$ cat config.mk
export PLATFORM = ihp-sg13g2
export DESIGN_NAME = seq_signed_divider
export DESIGN_NICKNAME = d
export VERILOG_FILES = /design/src/rtl/seq_signed_divider.sv
export SDC_FILE = /design/constraint.sdc
export NUM_CORES = 1
export LEC_CHECK = 0
export ABC_AREA = 1
export BUFFER_PORTS_ARGS = -buffer_cell sg13g2_buf_2
export CELL_PAD_IN_SITES_DETAIL_PLACEMENT = 1
export CELL_PAD_IN_SITES_GLOBAL_PLACEMENT = 2
export CORE_ASPECT_RATIO = 0.75
export CORE_MARGIN = 24
export CORE_UTILIZATION = 39
export DETAILED_ROUTE_END_ITERATION = 7
export PLACE_DENSITY = 0.89
export REMOVE_ABC_BUFFERS = 1
export SLEW_MARGIN = 15
export SYNTH_ARGS = -nofsm -noshare
export SYNTH_HDL_FRONTEND = slang
export SYNTH_SLANG_ARGS = --single-unit
$ cat constraint.sdc
create_clock -name clk -period 2.35 [get_ports clk]
set_clock_uncertainty 0.05 [all_clocks]
set_input_delay 0.235 -clock clk [delete_from_list [all_inputs] [get_ports clk]]
set_output_delay 0.235 -clock clk [all_outputs]
set_load 0.05 [all_outputs]
$ cat src/rtl/seq_signed_divider.sv
// Sequential signed restoring divider: one quotient bit per clock on
// magnitudes, then sign fix-up, with a start/busy/done handshake.
//
// Ports:
//   clk, rst     : clock, synchronous active-high reset
//   start        : request, honoured only in IDLE or DONE
//   dividend     : DIVIDEND_W-bit signed dividend
//   divisor      : DIVISOR_W-bit signed divisor
//   quotient     : signed quotient, truncated toward zero
//   remainder    : signed remainder, sign follows the dividend
//   busy         : operation in progress
//   done         : result valid, held until next accepted start
//   div_zero     : divisor was zero (qualified by done)
//   overflow     : quotient saturated (qualified by done)
//
// Optional feature macro: DIV_SHORTCUT_EN
//   When defined, |dividend| < |divisor| skips the DIVIDE phase.

module seq_signed_divider #(
    parameter int DIVIDEND_W = 16,
    parameter int DIVISOR_W  = 8
) (
    input  logic                  clk,
    input  logic                  rst,
    input  logic                  start,
    input  logic [DIVIDEND_W-1:0] dividend,
    input  logic [DIVISOR_W-1:0]  divisor,
    output logic [DIVIDEND_W-1:0] quotient,
    output logic [DIVISOR_W-1:0]  remainder,
    output logic                  busy,
    output logic                  done,
    output logic                  div_zero,
    output logic                  overflow
);

    localparam int CNT_W = (DIVIDEND_W > 1) ? $clog2(DIVIDEND_W) : 1;
    localparam logic [CNT_W-1:0] CNT_LAST = CNT_W'(DIVIDEND_W - 1);
    localparam logic [DIVIDEND_W-1:0] Q_MAX =
        {1'b0, {(DIVIDEND_W-1){1'b1}}};
    localparam logic [DIVIDEND_W-1:0] Q_MIN =
        {1'b1, {(DIVIDEND_W-1){1'b0}}};

    typedef enum logic [2:0] {
        S_IDLE,
        S_LOAD,
        S_DIVIDE,
        S_FIX,
        S_DONE
    } state_t;

    state_t state;
    state_t state_next;

    logic [DIVIDEND_W-1:0] dvd_lat;
    logic [DIVIDEND_W-1:0] dvd_mag;
    logic [DIVIDEND_W-1:0] work;
    logic [DIVISOR_W-1:0]  dvs_lat;
    logic [DIVISOR_W-1:0]  dvs_mag_c;
    logic [DIVISOR_W-1:0]  dvs_mag;
    logic [DIVISOR_W:0]    rem_mag;
    logic [DIVISOR_W:0]    trial;
    logic [DIVISOR_W+1:0]  shifted;
    logic [CNT_W-1:0]      cnt;
    logic                  sign_q;
    logic                  sign_r;
    logic                  fits;
    logic                  short_hit;
    logic                  dvs_zero;
    logic                  accept;

    // Magnitudes are unsigned, so the most negative value maps to
    // 2^(W-1) without loss.
    always_comb begin
        dvd_mag = dvd_lat;
        if (dvd_lat[DIVIDEND_W-1])
            dvd_mag = ~dvd_lat + DIVIDEND_W'(1);
        dvs_mag_c = dvs_lat;
        if (dvs_lat[DIVISOR_W-1])
            dvs_mag_c = ~dvs_lat + DIVISOR_W'(1);
        dvs_zero = (dvs_lat == '0);
        // work holds the remaining dividend bits (MSB first) and
        // collects quotient bits at the LSB end.
        shifted = {rem_mag, work[DIVIDEND_W-1]};
        fits = (shifted >= (DIVISOR_W+2)'(dvs_mag));
        trial = shifted[DIVISOR_W:0] - (DIVISOR_W+1)'(dvs_mag);
`ifdef DIV_SHORTCUT_EN
        short_hit = (dvd_mag < DIVIDEND_W'(dvs_mag_c));
`else
        short_hit = 1'b0;
`endif
        accept = start &&
                 ((state == S_IDLE) || (state == S_DONE));
    end

    always_ff @(posedge clk) begin
        if (rst)
            state <= S_IDLE;
        else
            state <= state_next;
    end

    always_comb begin
        state_next = state;
        busy = 1'b0;
        done = 1'b0;
        unique case (state)
            S_IDLE: begin
                if (start)
                    state_next = S_LOAD;
            end
            S_LOAD: begin
                busy = 1'b1;
                if (dvs_zero)
                    state_next = S_DONE;
                else if (short_hit)
                    state_next = S_FIX;
                else
                    state_next = S_DIVIDE;
            end
            S_DIVIDE: begin
                busy = 1'b1;
                if (cnt == CNT_LAST)
                    state_next = S_FIX;
            end
            S_FIX: begin
                busy = 1'b1;
                state_next = S_DONE;
            end
            S_DONE: begin
                done = 1'b1;
                if (start)
                    state_next = S_LOAD;
            end
            default: state_next = S_IDLE;
        endcase
    end

    always_ff @(posedge clk) begin
        if (rst) begin
            dvd_lat   <= '0;
            dvs_lat   <= '0;
            dvs_mag   <= '0;
            work      <= '0;
            rem_mag   <= '0;
            cnt       <= '0;
            sign_q    <= 1'b0;
            sign_r    <= 1'b0;
            quotient  <= '0;
            remainder <= '0;
            div_zero  <= 1'b0;
            overflow  <= 1'b0;
        end else begin
            if (accept) begin
                dvd_lat  <= dividend;
                dvs_lat  <= divisor;
                div_zero <= 1'b0;
                overflow <= 1'b0;
            end
            unique case (state)
                S_LOAD: begin
                    dvs_mag <= dvs_mag_c;
                    sign_q  <= dvd_lat[DIVIDEND_W-1] ^
                               dvs_lat[DIVISOR_W-1];
                    sign_r  <= dvd_lat[DIVIDEND_W-1];
                    cnt     <= '0;
                    rem_mag <= '0;
                    work    <= dvd_mag;
                    if (dvs_zero) begin
                        quotient  <= dvd_lat[DIVIDEND_W-1] ?
                                     Q_MIN : Q_MAX;
                        remainder <= '0;
                        div_zero  <= 1'b1;
                    end else if (short_hit) begin
                        // Magnitude is below |divisor|, so it fits.
                        work    <= '0;
                        rem_mag <= (DIVISOR_W+1)'(dvd_mag);
                    end
                end
                S_DIVIDE: begin
                    rem_mag <= fits ? trial : shifted[DIVISOR_W:0];
                    work    <= {work[DIVIDEND_W-2:0], fits};
                    cnt     <= (cnt == CNT_LAST) ?
                               '0 : cnt + CNT_W'(1);
                end
                S_FIX: begin
                    if (!sign_q && (work == Q_MIN)) begin
                        quotient  <= Q_MAX;
                        remainder <= '0;
                        overflow  <= 1'b1;
                    end else begin
                        quotient  <= sign_q ? -work : work;
                        remainder <= (sign_r && (rem_mag != '0)) ?
                                     -rem_mag[DIVISOR_W-1:0] :
                                     rem_mag[DIVISOR_W-1:0];
                    end
                end
                default: ;
            endcase
        end
    end

endmodule

Word level (Yosys, flattened, before mapping)
Cells that the tools add are included.
- bits in registers: 92
- input port bits: 27
- equality and inequality tests: 9
- bitwise logic cells: 3
- $lt $le $gt $ge: 1
- reduce and logical (&&, ||, !) cells: 14
- add/subtract/negate cells: 6
- mux-type cells: 28
- operators with widths (kind ; count):
    $mux W16 ; 5
    $pmux W16 S2 ; 2
    $mux W8 ; 4
    $pmux W9 S2 ; 1
    $add A16 B1 Y16 const B ; 1
    $eq A16 B16 Y1 const B ; 1
    $neg A16 Y16 ; 1
    $not A16 Y16 ; 1
    $pmux W8 S2 ; 1
    $pmux W3 S4 ; 1
    $ge A10 B8 Y1 ; 1
    $mux W3 ; 3
    $mux W9 ; 1
    $reduce_bool A9 Y1 ; 1
    $sub A9 B8 Y9 ; 1
    $add A8 B1 Y8 const B ; 1
    $logic_not A8 Y1 ; 1
    $mux W1 ; 8
    $neg A8 Y8 ; 1
    $not A8 Y8 ; 1
    $pmux W4 S2 ; 1
    $eq A3 B2 Y1 const B ; 2
    $add A4 B1 Y4 const B ; 1
    $eq A4 B4 Y1 const B ; 1
    14 further kinds ; 19

Longest topological paths before layout
Gate-level depths: netlist of run 1.
- depth after elaboration: 6
- mapped depth: 19

Worst setup path after synthesis of run 1
OpenSTA, ideal clock, no wires.
- path kind: flip-flop to flip-flop
- start point: register work[1]
- end point: register quotient[4]
- library setup time: 0.124 ns
- path buffers: 1
- period minus slack after synthesis: 1.698 ns
- data arrival time: 1.524 ns
- data required time: 2.176 ns
- stages on the path, launching flop included: 15
- path slack: 0.652 ns
- path through: dfrbpq_1 > inv_4 > nand4_1 > nor4_2 > nand3_1 > nor2_2 > nand2_2 > nor2_2 > nand3_1 > nor2_2 > nand3_1 > nand2_2 > buf_8 > o21ai_1 > a21oi_2
- longest elaborated chain between the ends: 4
- elaborated cells between the ends (all ways): 6
- those cells by class: add/sub (1); eq/ne (1); mux (3); reduce/logical (1)
- RTL lines (what ; line ; RTL):
    from (decl) ; 56 ; logic [DIVIDEND_W-1:0] work;
    from (signal assigned) ; 167 ; work <= dvd_mag;
    from (signal assigned) ; 181 ; work <= {work[DIVIDEND_W-2:0], fits};
    $neg A16 Y16 or $eq A16 B16 Y1 (tied branches) ; 191, 186 ;
    $mux W16 or $logic_and A1 B1 Y1 (tied branches) ; 191, 186 ;
    $mux W16 (*) ; 186 ; if (!sign_q && (work == Q_MIN)) begin
    $pmux W16 S2 (*) ; 159 ; unique case (state)
    to (signal assigned) ; 169 ; quotient <= dvd_lat[DIVIDEND_W-1] ?
    to (signal assigned) ; 191 ; quotient <= sign_q ? -work : work;
    to (decl) ; 28 ; output logic [DIVIDEND_W-1:0] quotient,
Mark *: on every way between the ends. The rest lies on a longest branch, timed or not.
A chain may end at the register's enable or synchronous reset.

Worst setup path after layout of run 1
- start point: register work[1]
- end point: register quotient[13]
Same word-level chain as after synthesis.

==> impl_metrics.toml, run 1 <==
[status]
status = "finished, violations left"
violations = "max-fanout violations"

[route]
via_count = 4261
drtAntennaViolNets = 0
drt-wirelength-per-cell_um = 23.7
drt_iter0_markers = 161
vias_per_cell = 5.46
drc = 0
drt-total-wl_um = 18500
dr.pass1.iters = 4

[floorplan]
die_h_um = 181
die_area_sq_mm = 0.0410
ioPinCount = 55
die_x_um = 226
core-area_sq_mm = 0.0228
tap_cells = 0
start_util_pct = 40.5
rows = 34

[placed_design]
dp_slack_ns = 0.347
hpwlAfterDp_um = 14900
placed_cells_incl_taps = 760
gp_congestion = 0.492
io_buffers = 54

[job]
cap_violations = 0

[min_path]
hold_class = "in -> reg"

[power_and_ir_drop]
p_comb_share_pct = 32.9
power_frac_seq_pct = 44.0
finalPower_uw = 6540
swShare_pct = 32.3
internal_power_uw = 4420
leakage_uw = 0.706
power.density_mw_per_mm2 = 590
p_switching_uw = 2120
power.share.clock_pct = 23.0
vdd_drop_max_mv = 16.7

[finish]
multi_input_area_sq_mm = 0.00402
fillers = 1625
insertedDiodeCount = 0
finalNonFillerCells = 781
drive_gt1_share_pct = 12.2
seq_area_sq_mm = 0.00451
areaGrowthSynthToFinish_pct = 19.8
nets = 806

[timing]
setup_viol = 0
drv_fanout = 1
rsz0062_at_grt = "false"
hold_ws_ns = 0.0925
final_max_slew_viol_count = 0
worst_slew_pin_slew_ns = 0.431
fmax_mhz = 495
period_share_pct = 85.9
slew_headroom_pct = 82.8
hold_viol = 0
period_needed_ns = 2.02
fin_ws_ns = 0.331

[global_route]
antenna_found_initial = 0
grt_overflow = 0
grt_usage_pct = 6.20
grt_pass1_wl_um = 29700
grt_max_degree = 17
grt_pass1_vias = 4647

[synthesis]
synth_cell_types = 30
synthCells = 612
ys.warnings.count = 1
synth_top_area_share_pct = 48.7
synthTopCellsByCount = "nand2_1 (95), a21oi_1 (93), dfrbpq_1 (92)"
synth.avg_cell_area_sq_um = 15.1
yosysMostFrequentCell = "nand2_1"
synthTopCellsByArea = "dfrbpq_1 (49%), a21oi_1 (9.1%), o21ai_1 (8.0%)"
ys_seq_elements = 92
synth_top_area_cell = "dfrbpq_1"
yosysSeqAreaShare_pct = 48.7
syn_area_sq_mm = 0.00925
ys.flop_type = "dfrbpq_1"

[clock_tree]
cts_setup_buffers = 0
cts.path.max_buffers = 2
cts_max_level = 4
ctsHoldBuffers = 0
root_buffer = "buf_8"
cts_made_buffers = 17
clk_latency_ns = 0.30
cts_tree = "built"
cts_resized = 0
cts.clk_slew.worst_paths_ns = 0.03
clock-sinks = 92

[critical_path]
arrival_ns = 2.14
critPathCaptureType = "flop"
cp_data_required_time_ns = 2.47
crit_path_start_kind = "flop"
crit_type = "reg -> reg"
worst-path-max-fanout = 7
==> kinds of logic (layout without fill, tap and decap cells) <==
group,Yosys count,after routing,share of synthesized area [%]
compound gates,213,213,22.3
simple gates,171,171,14.7
buf+inv,94,172,7.77
flops,92,92,48.7
xor+xnor,41,41,6.43
other cells,1,92,0.0785
==> final cells by class <==
cell class	instances	area share, %
Clock buffer	17	6.76
Timing Repair Buffer	97	7.25
Clock inverter	4	0.196
Tie cell	92	6.02
Inverter	54	2.88
Sequential cell	92	40.6
Multi-Input combinational cell	425	36.2
==> path summary, 6_finish.rpt <==
kind / startpoint / to / slack, ns / cells past startpoint
max: work[1] / quotient[13] / 0.33 / 14
min: dividend[7] / dvd_lat[7] / 0.09 / 3
max reg2reg: work[1] / quotient[13] / 0.33 / 14
min reg2reg: remainder[1] / remainder[1] / 0.25 / 2
==> flip-flops by register name, summed over array words and instances (netlist names) <==
name       flops
dvd_lat       16
quotient      16
work          16
rem_mag        9
dvs_lat        8
dvs_mag        8
remainder      8
cnt            4
state          3
div_zero       1
overflow       1
sign_q         1
sign_r         1
==> worst max-delay path, stage by stage (launching register included) <==
cell	delay, ns
dfrbpq_1	0.24
inv_4	0.04
nand4_1	0.18
nor4_2	0.18
nand3_1	0.16
nor2_2	0.10
nand2_2	0.07
nor2_2	0.07
nand3_1	0.12
nor2_2	0.09
nand3_1	0.15
nand2_2	0.09
buf_1	0.16
o21ai_1	0.12
a21oi_2	0.08
==> layout by cell type, fill, tap and decap left out, types with 3 or more instances in the layout <==
master / instances
nand2_1: 95
a21oi_1: 93
dfrbpq_1: 92
tiehi: 92
o21ai_1: 82
buf_2: 55
inv_1: 52
buf_1: 42
xnor2_1: 37
nor2_1: 30
a22oi_1: 17
buf_16: 16
nand3_1: 14
nand2b_1: 12
a21oi_2: 10
a21o_1: 8
nor3_1: 5
inv_4: 4
xor2_1: 4
nor2b_1: 3
a221oi_1: 3
nand2_2: 3
nor2_2: 3
==> per-stage QoR <==
step / setup TNS, ns / utilization [%] / instance area [sq um]
after floorplan: -0.00324 / - / 9510
after global placement: 0 / 45.2 / 10300
after detailed placement: 0 / 45.2 / 10300
after CTS: 0 / 48.6 / 11100
after global routing: 0 / 48.6 / 11100
final: 0 / 48.6 / 11100
==> per-layer routing <==
metal   vias to the layer above  global-route usage (%)  wire length (um)
Metal1                     2353                       -                 -
Metal2                     1862                    14.8              9830
Metal3                       44                    10.5              8450
Metal4                        2                       0               182
Metal5                        -                       0                 8
==> power groups by stage <==
stage	registers, uW	logic, uW	clock network [uW]
3_3_place_gp	2890	2090	0
5_1_grt	2930	2440	1590
4_1_cts	2890	2170	1530
6_report	2880	2150	1510
2_1_floorplan	2970	1460	0
3_5_place_dp	2910	2150	0
No activity file was read; power rests on OpenSTA's default activity.
==> run 2, diff against run 1 <==
Settings changed: PLACE_DENSITY 0.89 to 0.85.
==> impl_metrics.toml, run 2 (same netlist as run 1, synthesis figures left out) <==
[status]
status = "finished, violations left"
violations = "max-fanout violations"

[job]
cap_violations = 0

[global_route]
grt_max_degree = 17
grt_pass1_vias = 4866
grt_overflow = 0
grt_pass1_wl_um = 30200
grt_usage_pct = 6.31
antenna_found_initial = 0

[critical_path]
critPathCaptureType = "flop"
worst-path-max-fanout = 8
cp_data_required_time_ns = 2.48
crit_path_start_kind = "flop"
r2r-start = "work[1]"
r2r.worst_path.cells = 14
crit_type = "reg -> reg"
arrival_ns = 2.22
r2r_slack_ns = 0.25
r2r_end = "quotient[10]"

[timing]
fin_ws_ns = 0.253
hold_viol = 0
fmax_mhz = 477
period_share_pct = 89.2
setup_viol = 0
rsz0062_at_grt = "false"
worst_slew_pin_slew_ns = 0.250
drv_fanout = 1
tns_ns = 0
final_max_slew_viol_count = 0
slew_headroom_pct = 90.0
period_needed_ns = 2.10

[finish]
finalNonFillerCells = 786
nets = 811
drive_gt1_share_pct = 12.0
fillers = 1594
layout_commonest_cell = "nand2_1"
fin_area_sq_mm = 0.0111
layout_common_cells = "nand2_1 (95), a21oi_1 (93), dfrbpq_1 (92), tiehi (92), o21ai_1 (82)"
areaGrowthSynthToFinish_pct = 20.2
reg_top3 = "dvd_lat: 16 flops, quotient: 16 flops, work: 16 flops"
insertedDiodeCount = 0

[placed_design]
gp_congestion = 0.493
io_buffers = 54
dp_slack_ns = 0.283
placed_cells_incl_taps = 765
placed_cell_area_sq_mm = 0.0104
hpwlAfterDp_um = 15000

[clock_tree]
root_buffer = "buf_8"
cts_max_level = 4
cts.path.max_buffers = 2
cts_made_buffers = 17
clock-sinks = 92
cts_resized = 0
cts_tree = "built"
cts.clk_slew.worst_paths_ns = 0.03
cts_setup_buffers = 0
clk_latency_ns = 0.30
ctsHoldBuffers = 0

[route]
via_count = 4285
drt-total-wl_um = 18700
drt_iter0_markers = 139
drc = 0
dr.pass1.iters = 4
drt-wirelength-per-cell_um = 23.8
drtAntennaViolNets = 0
vias_per_cell = 5.45

[floorplan]
start_util_pct = 40.5
core-area_sq_mm = 0.0228
die_h_um = 181
tap_cells = 0
die_area_sq_mm = 0.0410
ioPinCount = 55
rows = 34
die_x_um = 226

[min_path]
min_from = "rst"
hold_class = "in -> reg"
hold_depth = 2
hold_end = "quotient[6]"

[power_and_ir_drop]
leakage_uw = 0.711
finalPower_uw = 6580
power.density_mw_per_mm2 = 592
vdd_drop_max_mv = 9.29
run 2: how the worst max path moves through the flow:
| stage | from | endpoint | slack, ns |
|---|---|---|---|
| detailed placement | work[1] | quotient[10] | 0.28 |
| global placement | work[1] | quotient[7] | 0.41 |
| finish | work[1] | quotient[10] | 0.25 |
| floorplan | state[0] | work[14] | -0.002 |
| CTS | work[1] | quotient[10] | 0.26 |
| global route | work[1] | quotient[12] | 0.04 |
run 2: metrics by stage:
step                hold WS (ns)  util [%]
detailed placement         0.250      45.3
finish                    0.0852      48.7
CTS                       0.0656      48.7
global placement           0.244      45.3
global route              0.0658      48.7
floorplan                  0.228         -
run 2: layout make-up:
cell class / count / area, sq um / area share (%)
clock inverter: 4 / 21.8 / 0.196
multi-input combinational: 425 / 4020 / 36.1
sequential: 92 / 4510 / 40.5
tie: 92 / 668 / 6.00
clock buffer: 17 / 749 / 6.74
inverter: 54 / 319 / 2.87
timing repair buffer: 102 / 838 / 7.54
run 2: routing by layer:
| metal | up-vias | global-route usage [%] | share of wire [%] | wire (um) |
|---|---|---|---|---|
| Metal5 | - | 0 | 0.011 | 2 |
| Metal4 | 2 | 0 | 1.0 | 188 |
| Metal3 | 27 | 11.2 | 48 | 8930 |
| Metal2 | 1887 | 14.4 | 51 | 9570 |
| Metal1 | 2369 | - | - | - |
run 2: worst max-delay path, stage by stage (launching register included):
cell and delay [ns]:
dfrbpq_1 0.23, inv_4 0.04, nand4_1 0.19, nor4_2 0.17
nand3_1 0.16, nor2_2 0.10, nand2_2 0.07, nor2_2 0.07
nand3_1 0.11, nor2_2 0.09, nand3_1 0.15, nand2_2 0.14
buf_1 0.20, o21ai_1 0.11, a21oi_2 0.07
run 2: where the power goes:
part | switching [uW] | internal, uW | total, uW
sequential | 226 | 2660 | 2890
combinational | 1450 | 753 | 2200
clock | 473 | 1020 | 1500
total | 2150 | 4440 | 6580
==> run 3, diff against run 2 <==
Settings changed: BUFFER_PORTS_ARGS -buffer_cell sg13g2_buf_2 to default, CORE_UTILIZATION 39 to 41, DONT_BUFFER_PORTS from default to 1, PLACE_DENSITY 0.85 to 0.84.
Clock period 2.35 ns to 2.05 ns, I/O delays scaled along.
==> impl_metrics.toml, run 3 (same netlist as run 1, synthesis figures left out) <==
[status]
status = "finished, violations left"
violations = "negative hold slack, max-fanout violations"

[route]
drt-wirelength-per-cell_um = 24.9
drt-total-wl_um = 19500
dr_wl_metal3_um = 9220
vias_per_cell = 5.59
drc = 0
wl_metal2_um = 10100
via_count = 4379
drtAntennaViolNets = 0
metal4_length_um = 159
dr.pass1.iters = 4
drt_iter0_markers = 170

[min_path]
hold_class = "in -> reg"
min_from = "rst"
hold_end = "quotient[11]"
hold_depth = 1

[timing]
period_share_pct = 95.6
slew_headroom_pct = 78.7
final_max_slew_viol_count = 0
drv_fanout = 1
worst_slew_pin_slew_ns = 0.535
setup_viol = 0
hold_ws_ns = -0.0892
fmax_mhz = 510
period_needed_ns = 1.96
hold_viol = 36
rsz0062_at_grt = "true"

[finish]
areaGrowthSynthToFinish_pct = 23.3
layout_commonest_cell = "a21oi_1"
nets = 808
reg_top3 = "dvd_lat: 16 flops, quotient: 16 flops, work: 16 flops"
layout_common_cells = "a21oi_1 (93), tiehi (92), nand2_1 (90), dfrbpq_1 (89), o21ai_1 (82)"
drive_gt1_share_pct = 7.66
finalNonFillerCells = 783
post-route-util_pct = 52.8
fin_area_sq_mm = 0.0114
fillers = 1498
insertedDiodeCount = 0

[global_route]
grt_overflow = 0
grt_pass1_wl_um = 30600
antenna_found_initial = 0
grt_max_degree = 56
grt_pass1_vias = 4724
grt_usage_pct = 6.74

[floorplan]
core-area_sq_mm = 0.0216
rows = 33
tap_cells = 0
start_util_pct = 42.8
die_x_um = 221
die_area_sq_mm = 0.0394
ioPinCount = 55
die_h_um = 178

[clock_tree]
clock-sinks = 92
cts_max_level = 4
cts_tree = "built"
root_buffer = "buf_8"
clk_latency_ns = 0.30
ctsHoldBuffers = 37
cts.clk_slew.worst_paths_ns = 0.03
cts.path.max_buffers = 2
cts_made_buffers = 17

[critical_path]
r2r.worst_path.cells = 14
r2r-start = "work[2]"
r2r_end = "quotient[8]"
critPathCaptureType = "flop"
crit_type = "reg -> reg"
crit_path_start_kind = "flop"
cp_data_required_time_ns = 2.18
arrival_ns = 2.09
worst-path-max-fanout = 6
r2r_slack_ns = 0.09

[power_and_ir_drop]
internal_power_uw = 5300
power_frac_seq_pct = 43.9
p_switching_uw = 2580
vdd_drop_max_mv = 5.83
power.density_mw_per_mm2 = 691
swShare_pct = 32.7
power.share.clock_pct = 21.9
leakage_uw = 0.620
p_comb_share_pct = 34.2

[placed_design]
gp_congestion = 0.475
placed_cell_area_sq_mm = 0.00983
placed_cells_incl_taps = 705
hpwlAfterDp_um = 14800
io_buffers = 0

[job]
cap_violations = 0
-- run 3: cell count changes in the layout (fill, tap and decap cells not counted), sizes merged --
cell	before	now
buf	119	79
dlygate4sd3	0	37
-- run 3: final cells by class --
type	count	area (sq um)	share of cell area, %
flip-flops and latches	92	4510	39.6
multi-input cells	425	4060	35.6
repair buffers	99	1070	9.41
clock buffers	17	749	6.57
tie cells	92	668	5.85
inverters	54	321	2.81
clock inverters	4	21.8	0.191
-- run 3: worst max-delay path, stage by stage (launching register included) --
cell and delay, ns:
dfrbpq_1 0.22, inv_4 0.04, nand4_1 0.16, nor4_2 0.16
nand3_1 0.15, nor2_2 0.10, nand2_2 0.07, nor2_2 0.08
nand3_1 0.13, nor2_2 0.09, nand3_1 0.16, nand2_2 0.13
buf_2 0.14, o21ai_1 0.09, a21oi_2 0.07
-- run 3: worst max-delay path by stage --
stage	startpoint	end	slack [ns]	cells after the start
floorplan	state[0]	work[14]	-0.30	7
global placement	work[1]	quotient[10]	0.16	14
detailed placement	work[1]	quotient[11]	-0.06	14
CTS	work[1]	quotient[11]	0.006	14
global route	work[1]	quotient[14]	-0.08	19
finish	work[2]	quotient[8]	0.09	14
-- run 3: per-layer routing --
layer	up-vias	track usage [%]	share of wire, %
Metal3	40	11.7	47
Metal2	1971	15.7	52
Metal1	2366	-	-
Metal5	-	0	0.067
Metal4	2	0	0.81
-- run 3: power groups by stage --
stage	clock network, uW	registers (uW)	logic (uW)
6_report	1730	3460	2700
5_1_grt	1840	3510	3060
4_1_cts	1760	3470	2460
3_5_place_dp	0	3490	2320
3_3_place_gp	0	3470	2230
2_1_floorplan	0	3400	1670
-- run 3: metrics by stage --
step	total power [uW]	setup slack (ns)	TNS (ns)
final	7890	0.0899	0
after global routing	8400	-0.0798	-0.435
after CTS	7690	0.00550	0
after detailed placement	5810	-0.0629	-0.459
after global placement	5690	0.164	0
after floorplan	5070	-0.302	-8.80
-- run 3: timing repair --
action                                 in CTS  in global routing
setup buffers                               2                 18
setup endpoints to repair                  11                 34
pin swaps                                   2                  9
endpoints found under the hold margin      73                 36
gates resized for setup                     0                 19
